$ cat config.mk
export PLATFORM = asap7
export DESIGN_NAME = matriz_barrido
export DESIGN_NICKNAME = d
export VERILOG_FILES = /design/src/rtl/matriz_barrido.sv
export SDC_FILE = /design/constraint.sdc
export NUM_CORES = 1
export LEC_CHECK = 0
export BUFFER_PORTS_ARGS = -buffer_cell BUFx2_ASAP7_75t_R
export CAP_MARGIN = 10
export CORE_ASPECT_RATIO = 0.6
export CORE_UTILIZATION = 25
export CORNER = BC
export DETAILED_ROUTE_END_ITERATION = 10
export PLACE_DENSITY_LB_ADDON = 0.3
export SLEW_MARGIN = 20
export SYNTH_ARGS = -nofsm -noshare
export SYNTH_HDL_FRONTEND = slang
export SYNTH_SLANG_ARGS = --single-unit
$ cat constraint.sdc
# times in ps, capacitances in fF
create_clock -name BARRIDO_CLOCK -period 580 [get_ports BARRIDO_CLOCK]
set_clock_uncertainty 5 [all_clocks]
set_input_delay 87 -clock BARRIDO_CLOCK [delete_from_list [all_inputs] [get_ports BARRIDO_CLOCK]]
set_output_delay 87 -clock BARRIDO_CLOCK [all_outputs]
set_load 0.5 [all_outputs]
$ cat src/rtl/matriz_barrido.sv
// matriz_barrido: row-scanning driver for an 8-row LED matrix.
// A frame snapshot of the row inputs is latched once per frame into a shadow
// buffer. Each row is then shown for PRESCALER cycles, and each row is
// preceded by BLANK_CYCLES of dark time. All outputs depend only on
// registered state.
module matriz_barrido #(
    parameter int DATAWIDTH_BUS = 8,
    parameter int PRESCALER     = 1000,
    parameter int BLANK_CYCLES  = 2
) (
    input  logic                     BARRIDO_CLOCK,
    input  logic                     BARRIDO_RESET,
    input  logic                     BARRIDO_ENABLE_IN,
    input  logic [DATAWIDTH_BUS-1:0] BARRIDO_7_IN,
    input  logic [DATAWIDTH_BUS-1:0] BARRIDO_6_IN,
    input  logic [DATAWIDTH_BUS-1:0] BARRIDO_5_IN,
    input  logic [DATAWIDTH_BUS-1:0] BARRIDO_4_IN,
    input  logic [DATAWIDTH_BUS-1:0] BARRIDO_3_IN,
    input  logic [DATAWIDTH_BUS-1:0] BARRIDO_2_IN,
    input  logic [DATAWIDTH_BUS-1:0] BARRIDO_1_IN,
    input  logic [DATAWIDTH_BUS-1:0] BARRIDO_0_IN,
    output logic [DATAWIDTH_BUS-1:0] BARRIDO_FILA_OUT,
    output logic [DATAWIDTH_BUS-1:0] BARRIDO_COLUMNA_OUT,
    output logic                     BARRIDO_FRAME_OUT
);

    // The port list fixes eight physical rows; the index is 3 bits wide.
    localparam int ROWS = 8;

    localparam logic [15:0] PRESC_LAST = 16'(PRESCALER - 1);
    localparam logic [7:0]  BLANK_LAST = (BLANK_CYCLES > 0) ? 8'(BLANK_CYCLES - 1) : 8'd0;
    localparam bit          HAS_BLANK  = (BLANK_CYCLES > 0);

    typedef enum logic [1:0] {
        IDLE  = 2'd0,
        LOAD  = 2'd1,
        BLANK = 2'd2,
        SHOW  = 2'd3
    } state_t;

    state_t                   state_q, state_d;
    logic [2:0]               index_q, index_d;
    logic [15:0]              presc_cnt_q, presc_cnt_d;
    logic [7:0]               blank_cnt_q, blank_cnt_d;
    logic                     load_en;

    logic [DATAWIDTH_BUS-1:0] row_in   [ROWS];
    logic [DATAWIDTH_BUS-1:0] shadow_q [ROWS];
    logic [DATAWIDTH_BUS-1:0] shadow_d [ROWS];

    assign row_in[0] = BARRIDO_0_IN;
    assign row_in[1] = BARRIDO_1_IN;
    assign row_in[2] = BARRIDO_2_IN;
    assign row_in[3] = BARRIDO_3_IN;
    assign row_in[4] = BARRIDO_4_IN;
    assign row_in[5] = BARRIDO_5_IN;
    assign row_in[6] = BARRIDO_6_IN;
    assign row_in[7] = BARRIDO_7_IN;

    // Control state register: FSM state, row index and the two counters.
    always_ff @(posedge BARRIDO_CLOCK or negedge BARRIDO_RESET) begin
        if (!BARRIDO_RESET) begin
            state_q     <= IDLE;
            index_q     <= 3'd0;
            presc_cnt_q <= 16'd0;
            blank_cnt_q <= 8'd0;
        end else begin
            state_q     <= state_d;
            index_q     <= index_d;
            presc_cnt_q <= presc_cnt_d;
            blank_cnt_q <= blank_cnt_d;
        end
    end

    // Next-state logic: ENABLE low overrides everything, including terminal counts.
    always_comb begin
        state_d     = state_q;
        index_d     = index_q;
        presc_cnt_d = presc_cnt_q;
        blank_cnt_d = blank_cnt_q;
        load_en     = 1'b0;

        if (!BARRIDO_ENABLE_IN) begin
            state_d     = IDLE;
            index_d     = 3'd0;
            presc_cnt_d = 16'd0;
            blank_cnt_d = 8'd0;
        end else begin
            case (state_q)
                IDLE: begin
                    state_d     = LOAD;
                    presc_cnt_d = 16'd0;
                    blank_cnt_d = 8'd0;
                end
                LOAD: begin
                    load_en     = 1'b1;
                    index_d     = 3'd0;
                    presc_cnt_d = 16'd0;
                    blank_cnt_d = 8'd0;
                    state_d     = HAS_BLANK ? BLANK : SHOW;
                end
                BLANK: begin
                    if (blank_cnt_q == BLANK_LAST) begin
                        state_d     = SHOW;
                        blank_cnt_d = 8'd0;
                        presc_cnt_d = 16'd0;
                    end else begin
                        blank_cnt_d = blank_cnt_q + 8'd1;
                    end
                end
                SHOW: begin
                    if (presc_cnt_q == PRESC_LAST) begin
                        presc_cnt_d = 16'd0;
                        blank_cnt_d = 8'd0;
                        if (index_q == 3'd7) begin
                            index_d = 3'd0;
                            state_d = LOAD;
                        end else begin
                            index_d = index_q + 3'd1;
                            state_d = HAS_BLANK ? BLANK : SHOW;
                        end
                    end else begin
                        presc_cnt_d = presc_cnt_q + 16'd1;
                    end
                end
                default: begin
                    state_d = IDLE;
                end
            endcase
        end
    end

    // Shadow buffer: one register per row, written only during LOAD so frames never tear.
    generate
        for (genvar gi = 0; gi < ROWS; gi++) begin : g_shadow
            always_comb begin
                shadow_d[gi] = load_en ? row_in[gi] : shadow_q[gi];
            end

            // Row gi snapshot register.
            always_ff @(posedge BARRIDO_CLOCK or negedge BARRIDO_RESET) begin
                if (!BARRIDO_RESET) begin
                    shadow_q[gi] <= '0;
                end else begin
                    shadow_q[gi] <= shadow_d[gi];
                end
            end
        end
    endgenerate

    // Moore output decode: driven from registered state only.
    always_comb begin
        BARRIDO_FILA_OUT    = '0;
        BARRIDO_COLUMNA_OUT = '0;
        BARRIDO_FRAME_OUT   = 1'b0;
        case (state_q)
            LOAD: begin
                BARRIDO_FRAME_OUT = 1'b1;
            end
            SHOW: begin
                BARRIDO_FILA_OUT    = {{(DATAWIDTH_BUS-1){1'b0}}, 1'b1} << index_q;
                BARRIDO_COLUMNA_OUT = shadow_q[index_q];
            end
            default: begin
                BARRIDO_FILA_OUT    = '0;
            end
        endcase
    end

endmodule

==> results of run 1 <==
power by group:
group	switching [µW]	leakage, µW	internal (µW)
clock	91.2	0.00222	105
sequential	75.0	0.0102	316
combinational	113	0.0294	140
logic make-up (layout without fill, tap and decap cells):
logic type / count (synthesis) / in the layout
other: 1 / 93
flip-flops: 93 / 93
AND/OR/NAND/NOR: 170 / 170
buffers and inverters: 82 / 149
AO/OA/AOI/OAI: 175 / 175
XOR/XNOR: 2 / 2
cell usage in the layout (no fill, tap or decap), types with 2 or more instances in the layout:
| cell | netlist | final |
|---|---|---|
| OA21x2 | 17 | 17 |
| OAI21x1 | 17 | 17 |
| NAND2x1 | 31 | 31 |
| TIEHIx1 | 1 | 93 |
| NOR2x1 | 71 | 71 |
| BUFx8 | 0 | 10 |
| OR2x2 | 16 | 16 |
| OR4x1 | 7 | 7 |
| AND3x1 | 20 | 19 |
| INVx1 | 45 | 45 |
| OR5x1 | 4 | 4 |
| AND2x2 | 7 | 7 |
| OA211x2 | 30 | 30 |
| XNOR2x2 | 2 | 2 |
| AO32x1 | 4 | 4 |
| BUFx12 | 0 | 2 |
| DFFASRHQNx1 | 93 | 93 |
| BUFx2 | 36 | 83 |
| AO21x1 | 101 | 101 |
| BUFx16f | 0 | 2 |
| BUFx3 | 0 | 3 |
| INVx4 | 0 | 3 |
| OR3x1 | 9 | 9 |
| AND4x1 | 2 | 2 |
| AOI21x1 | 4 | 4 |
worst reg2reg max path: stages, from the launching register on:
cell and delay (ps):
DFFASRHQNx1 108, INVx1 84, OA211x2 57, AO221x1 24
per-layer routing:
metal	vias to the layer above	global-route usage [%]	routed length (µm)
M2	3054	16.0	846
M4	65	2.76	152
M1	1983	-	-
M3	265	9.87	751
M6	0	0	0
M7	-	0	0
M5	0	1.59	55
sequential cells by signal, summed over array words and instances (netlist names):
name / cells
presc_cnt_q: 16
index_q: 3
shadow_q: 64
blank_cnt_q: 8
state_q: 2
per-stage QoR:
stage | util [%] | hold WS, ps | setup WS [ps]
final | 30.4 | 35.0 | 178
after global routing | 30.4 | 38.2 | 161
after CTS | 30.2 | 35.8 | 174
after detailed placement | 29.3 | 35.6 | 224
after global placement | 29.3 | 35.6 | 227
after floorplan | - | 32.9 | 334
how the worst max path moves through the flow:
stage | slack, ps | from | to
CTS | 174 | index_q[0]$_DFFE_PN0P_ | BARRIDO_COLUMNA_OUT[3]
global route | 161 | index_q[0]$_DFFE_PN0P_ | BARRIDO_COLUMNA_OUT[3]
floorplan | 334 | index_q[1]$_DFFE_PN0P_ | BARRIDO_COLUMNA_OUT[2]
finish | 178 | index_q[0]$_DFFE_PN0P_ | BARRIDO_COLUMNA_OUT[3]
detailed placement | 224 | index_q[0]$_DFFE_PN0P_ | BARRIDO_COLUMNA_OUT[3]
global placement | 227 | index_q[0]$_DFFE_PN0P_ | BARRIDO_COLUMNA_OUT[3]
final cells by class:
class	count	area, µm²
Multi-Input combinational cell	347	33.1
Tie cell	93	4.07
Clock buffer	12	2.22
Timing Repair Buffer	88	6.95
Clock inverter	4	0.335
Inverter	45	1.97
Fill cell	1379	198
Tap cell	96	2.80
Sequential cell	93	35.3
==> impl_metrics.toml, run 1 <==
[floorplan]
die_w_um = 24.1
coreArea_um2 = 285
num_rows = 48
die_h_um = 15.2
io_pins = 84
initial_utilization_pct = 25.6
design.die.area_um2 = 366

[layout]
layout-drive-gt1-share_pct = 26.1
finalNonFillerCells = 778
n_antenna_cell = 0
nets = 744
area_delta_synth_final_pct = 18.7
final_cell_area_um2 = 86.6

[synth]
synth_adder_area_share_pct = 0
synthXorXnorAreaFrac_pct = 0.440
synth_top_area_share_pct = 48.3
synth_area_um2 = 73.0
yosys.area_share.simple_pct = 21.0
synthFlopType = "DFFASRHQNx1"
ys_seq_area_share_pct = 48.3
synth_top_area_cell = "DFFASRHQNx1"
yosys-top-cells-count = "101 x AO21x1, 93 x DFFASRHQNx1, 71 x NOR2x1"
synthTopCellsByArea = "DFFASRHQNx1 48%, AO21x1 12%, NOR2x1 8.5%"
syn_inst = 523
ys_types = 26
synth.most_common_cell = "AO21x1"
synth_comb_area_leader = "compound AO/OA/AOI/OAI gates"
async_reset_ff_share_pct = 100
synth-compound-area-share_pct = 23.7
synth.avg_cell_area_um2 = 0.140
yosysWarningCount = 1
synth-seq-cells = 93

[clocking]
clk_latency_ps = 44
cts_root_buf = "BUFx8"
htreeDepth = 3
path_clk_slew_ps = 14
cts_setup_buffers = 0
cts_tree = "built"
ctsHoldBuffers = 0
clock_path_buffers = 2
clock-sinks = 93
cts_buffers = 9
cts_resized = 0

[worst_hold_path]
hold_start = "presc_cnt_q[9]$_DFFE_PN0P_"
min_path_cells = 1
worstHoldPathType = "register to register"
holdPathEnd = "presc_cnt_q[9]$_DFFE_PN0P_"

[sta]
max_slew_margin_pct = 44.9
worst_slew_pin_slew_ps = 176
hold_viol = 0
period_needed_ps = 402
setup-violations-final = 0
rsz0062_at_grt = "no"
tns_ps = 0
fin_crit_sh_pct = 69.3
max_freq_ghz = 2.49
finalMaxSlewViolations = 0

[critical_path]
slowest_delay_ps = 93
critPathBufInv = 2
timing.critical_path.from_type = "register"
r2r_end = "index_q[1]$_DFFE_PN0P_"
crit_cells = 5
path_cells = "INVx1 > OA211x2 > OA21x2 > AO21x1 > BUFx2"
r2r_cells = 3
arrival_ps = 310
setup.worst_path.class = "register to output port"
reg2reg_slack_ps = 299
reg2reg_from = "index_q[1]$_DFFE_PN0P_"
critPathCaptureType = "output port"
crit_fanout = 25
cp.required_ps = 488
crit_family = "flip-flops"
crit_slowest_cell = "DFFASRHQNx1"

[drt]
drt_iter0_drc = 156
first_pass_iters = 3
drc = 0
viasPerCell = 6.90
wl_per_cell_um = 2.32
dr_total_vias = 5367
wirelength_um = 1810
ant_nets = 0

[power_and_ir_drop]
vdd_drop_max_v = 0.00345
power_uw = 840
power.density_nw_per_um2 = 9700
leakage_uw = 0.0419

[place]
gp_congestion = 0.559
dp_cells = 760
io_buffers = 83
hpwl_um = 1320
place_area_um2 = 83.5

[grt]
grt_use_total_pct = 6.11
grt_max_degree = 107
grt-ovfl-total = 0
grt_pass1_wl_um = 2720
grt_pass1_vias = 4712

[run]
max_cap_viol_count = 0

[status]
status = "finished, final reports clean"
Note: power is estimated with default switching activity, not from simulation.
==> run 2: changes to the inputs <==
clock period = 338 ps   (was 580 ps; I/O delays follow)
==> impl_metrics.toml, run 2 (same netlist as run 1, synthesis figures left out) <==
[floorplan]
die_h_um = 15.2
num_rows = 48
io_pins = 84
die_w_um = 24.1
coreArea_um2 = 285
initial_utilization_pct = 25.6
design.die.area_um2 = 366

[place]
place_area_um2 = 84.2
dp_cells = 766
hpwl_um = 1330
gp_congestion = 0.539
io_buffers = 83

[drt]
ant_nets = 0
viasPerCell = 6.84
dr_total_vias = 5351
drc = 0
first_pass_iters = 3
wirelength_um = 1800
wl_per_cell_um = 2.30
drt_iter0_drc = 124

[clocking]
cts_buffers = 9
cts_tree = "built"
ctsHoldBuffers = 0
clock_path_buffers = 2
htreeDepth = 3
cts_setup_buffers = 0
cts_root_buf = "BUFx8"
clk_latency_ps = 44
path_clk_slew_ps = 14
clock-sinks = 93
cts_resized = 0

[sta]
finalMaxSlewViolations = 0
period_needed_ps = 308
tns_ps = 0
fin_crit_sh_pct = 91.0
hold_viol = 0
rsz0062_at_grt = "no"
max_freq_ghz = 3.25
worst_slew_pin_slew_ps = 136
max_slew_margin_pct = 57.4
setup-violations-final = 0
hold_ws_ps = 13.5

[grt]
grt-ovfl-total = 0
grt_pass1_vias = 4724
grt_pass1_wl_um = 2690
grt_max_degree = 65
grt_use_total_pct = 6.07

[layout]
largest_reg_flops = 64
mostFrequentLayoutCells = "101 x AO21x1, 93 x DFFASRHQNx1, 93 x TIEHIx1"
n_antenna_cell = 0
finalNonFillerCells = 782
reg_top3 = "shadow_q: 64 flops, presc_cnt_q: 16 flops, blank_cnt_q: 8 flops"
final_cell_area_um2 = 86.8
area_delta_synth_final_pct = 18.9
final_util_pct = 30.5
nets = 748
fillers = 1355
multi_input_area_um2 = 33.1
layout-drive-gt1-share_pct = 26.5
largest_register = "shadow_q"
regArea_um2 = 35.3
layout_commonest_cell = "AO21x1"

[power_and_ir_drop]
vdd_drop_max_v = 0.00639
power.density_nw_per_um2 = 16400
leakage_uw = 0.0421

[critical_path]
timing.critical_path.from_type = "register"
arrival_ps = 252
crit_fanout = 47
setup.worst_path.class = "register to output port"
path_cells = "BUFx6f > OA211x2 > OA21x2 > AO21x1 > BUFx2"
crit_family = "compound AO/OA/AOI/OAI gates"
slowest_delay_ps = 60
crit_slowest_cell = "DFFASRHQNx1"
critPathCaptureType = "output port"
critPathBufInv = 2
cp.required_ps = 282

[worst_hold_path]
worstHoldPathType = "input port to register"

[run]
max_cap_viol_count = 0

[status]
status = "finished, final reports clean"
-- run 2: cell count changes in the layout (fill, tap and decap cells not counted) --
| cell | delta |
|---|---|
| BUFx6f | +4 |
| BUFx16f | -2 |
| BUFx3 | +2 |
| INVx4 | -2 |
| INVx3 | +1 |
| INVx5 | +1 |
-- run 2: area by class of cell --
class / instances / area share [%]
sequential: 93 / 40.6
tap: 96 / 3.23
timing repair buffer: 92 / 8.15
inverter: 45 / 2.27
clock buffer: 12 / 2.55
tie: 93 / 4.69
clock inverter: 4 / 0.386
multi-input combinational: 347 / 38.1
-- run 2: metal layers --
| metal | wire length, µm | track usage (%) |
|---|---|---|
| M7 | 0 | 0 |
| M6 | 0 | 0 |
| M5 | 56 | 1.44 |
| M4 | 156 | 2.86 |
| M3 | 731 | 9.81 |
| M2 | 851 | 15.9 |
-- run 2: path summary, 6_finish.rpt --
| check | to | from | depth (start not counted) | slack (ps) |
|---|---|---|---|---|
| worst max-delay path | BARRIDO_COLUMNA_OUT[5] | index_q[1]$_DFFE_PN0P_ | 5 | 30 |
| worst min-delay path | shadow_q[62]$_DFFE_PN0P_ | BARRIDO_0_IN[6] | 2 | 14 |
| worst max register to register | presc_cnt_q[7]$_DFFE_PN0P_ | presc_cnt_q[8]$_DFFE_PN0P_ | 5 | 88 |
| worst min register to register | presc_cnt_q[9]$_DFFE_PN0P_ | presc_cnt_q[9]$_DFFE_PN0P_ | 1 | 36 |
| max in group asynchronous | shadow_q[33]$_DFFE_PN0P_ | BARRIDO_RESET | 2 | 215 |
| min in group asynchronous | presc_cnt_q[12]$_DFFE_PN0P_ | BARRIDO_RESET | 1 | 19 |
-- run 2: where the power goes --
part	internal, µW	total, µW	switching [µW]
clock network	180	337	157
logic	239	427	188
registers	542	662	120
total	962	1430	465
-- run 2: through the flow --
step                      total power (µW)  setup WS [ps]
after floorplan                       1020            120
after global placement                1100           79.5
after detailed placement              1100           76.7
after CTS                             1430           27.5
after global routing                  1480           20.3
final                                 1430           30.3
==> run 3: changes to the inputs <==
CTS_BUF_LIST = BUFx8_ASAP7_75t_R BUFx16f_ASAP7_75t_R   (was not set)
==> impl_metrics.toml, run 3 (same netlist as run 1, synthesis figures left out) <==
[status]
status = "finished, final reports clean"

[layout]
fillers = 1360
area_delta_synth_final_pct = 18.4
layout_commonest_cell = "AO21x1"
layout-drive-gt1-share_pct = 26.5
mostFrequentLayoutCells = "101 x AO21x1, 93 x DFFASRHQNx1, 93 x TIEHIx1"
largest_reg_flops = 64
reg_top3 = "shadow_q: 64 flops, presc_cnt_q: 16 flops, blank_cnt_q: 8 flops"
final_util_pct = 30.3
largest_register = "shadow_q"
nets = 748
n_antenna_cell = 0

[critical_path]
arrival_ps = 254
critPathCaptureType = "output port"
timing.critical_path.from_type = "register"
crit_fanout = 47
setup.worst_path.class = "register to output port"
critPathLaunch = "index_q[1]$_DFFE_PN0P_"
cp.required_ps = 282
reg2reg_from = "presc_cnt_q[8]$_DFFE_PN0P_"

[sta]
period_needed_ps = 310
hold_ws_ps = 13.5
hold_viol = 0
setup-violations-final = 0
tns_ps = 0
max_freq_ghz = 3.23
max_slew_margin_pct = 57.2
fin_crit_sh_pct = 91.7
rsz0062_at_grt = "no"
setup_ws_ps = 28.0
worst_slew_pin_slew_ps = 137
finalMaxSlewViolations = 0

[place]
gp_congestion = 0.539
dpl_worst_slack_ps = 76.7
io_buffers = 83
hpwl_um = 1330

[drt]
dr_total_vias = 5388
viasPerCell = 6.89
wl_per_cell_um = 2.30
m3RoutedLength_um = 734
wirelength_um = 1800
drt_iter0_drc = 119
ant_nets = 0
drc = 0
wl_m2_um = 859
first_pass_iters = 2
top_layer_used = "M5"
wl_m4_um = 150

[clocking]
htreeDepth = 3
cts_resized = 0
clock_path_buffers = 2
clock-sinks = 93
ctsHoldBuffers = 0
clk_latency_ps = 44
cts_root_buf = "BUFx8"
cts_tree = "built"
cts_buffers = 9
path_clk_slew_ps = 14
cts_setup_buffers = 0

[power_and_ir_drop]
power_uw = 1390
vdd_drop_max_v = 0.00427
power.density_nw_per_um2 = 16100
leakage_uw = 0.0418

[floorplan]
initial_utilization_pct = 25.6
num_rows = 48
io_pins = 84
die_w_um = 24.1
die_h_um = 15.2
coreArea_um2 = 285
design.die.area_um2 = 366

[grt]
grt_pass1_wl_um = 2690
grt_pass1_vias = 4745
grt_use_total_pct = 6.08
grt_max_degree = 65
grt-ovfl-total = 0

[run]
max_cap_viol_count = 0

[worst_hold_path]
hold_start = "BARRIDO_0_IN[6]"
worstHoldPathType = "input port to register"
==> run 3: cell types whose count changed in the layout (fill, tap and decap cells not counted), sizes merged <==
cell / change
INV: +2
BUF: -2
==> run 3: area by class of cell <==
class                      count  area [µm²]  area share (%)
multi-input combinational    347        33.1            38.2
timing repair buffer          92        7.07            8.18
clock buffer                  10        1.75            2.02
tap                           96        2.80            3.24
inverter                      45        1.97            2.28
clock inverter                 6       0.452           0.523
tie                           93        4.07            4.71
sequential                    93        35.3            40.8
==> run 3: worst max-delay path, stage by stage, from the launching register on <==
cell and delay (ps):
DFFASRHQNx1 60, BUFx6f 28, OA211x2 44, OA21x2 19, AO21x1 16, BUFx2 13
==> run 3: report_power, final <==
| part | switching, µW | internal [µW] |
|---|---|---|
| Sequential | 120 | 542 |
| Clock | 157 | 143 |
| Combinational | 188 | 239 |
| Total | 465 | 924 |
==> run 3: worst paths after layout <==
check	end	slack [ps]	cells past startpoint
max	BARRIDO_COLUMNA_OUT[5]	28	5
min	shadow_q[62]$_DFFE_PN0P_	13	2
max reg2reg	presc_cnt_q[7]$_DFFE_PN0P_	88	5
min reg2reg	presc_cnt_q[9]$_DFFE_PN0P_	36	1
max in group asynchronous	shadow_q[33]$_DFFE_PN0P_	217	2
min in group asynchronous	presc_cnt_q[12]$_DFFE_PN0P_	19	1
==> run 3: layer usage <==
metal / track usage [%] / vias up
M7: 0 / -
M6: 0 / 0
M5: 1.44 / 0
M4: 2.86 / 59
M3: 9.85 / 275
M2: 15.9 / 3063
M1: - / 1991
==> run 3: per-stage QoR <==
stage | instance area, µm² | cells
2_1_floorplan | 77.0 | 615
3_3_place_gp | 84.2 | 766
3_5_place_dp | 84.2 | 766
4_1_cts | 86.4 | 782
5_1_grt | 86.4 | 782
6_report | 86.4 | 782
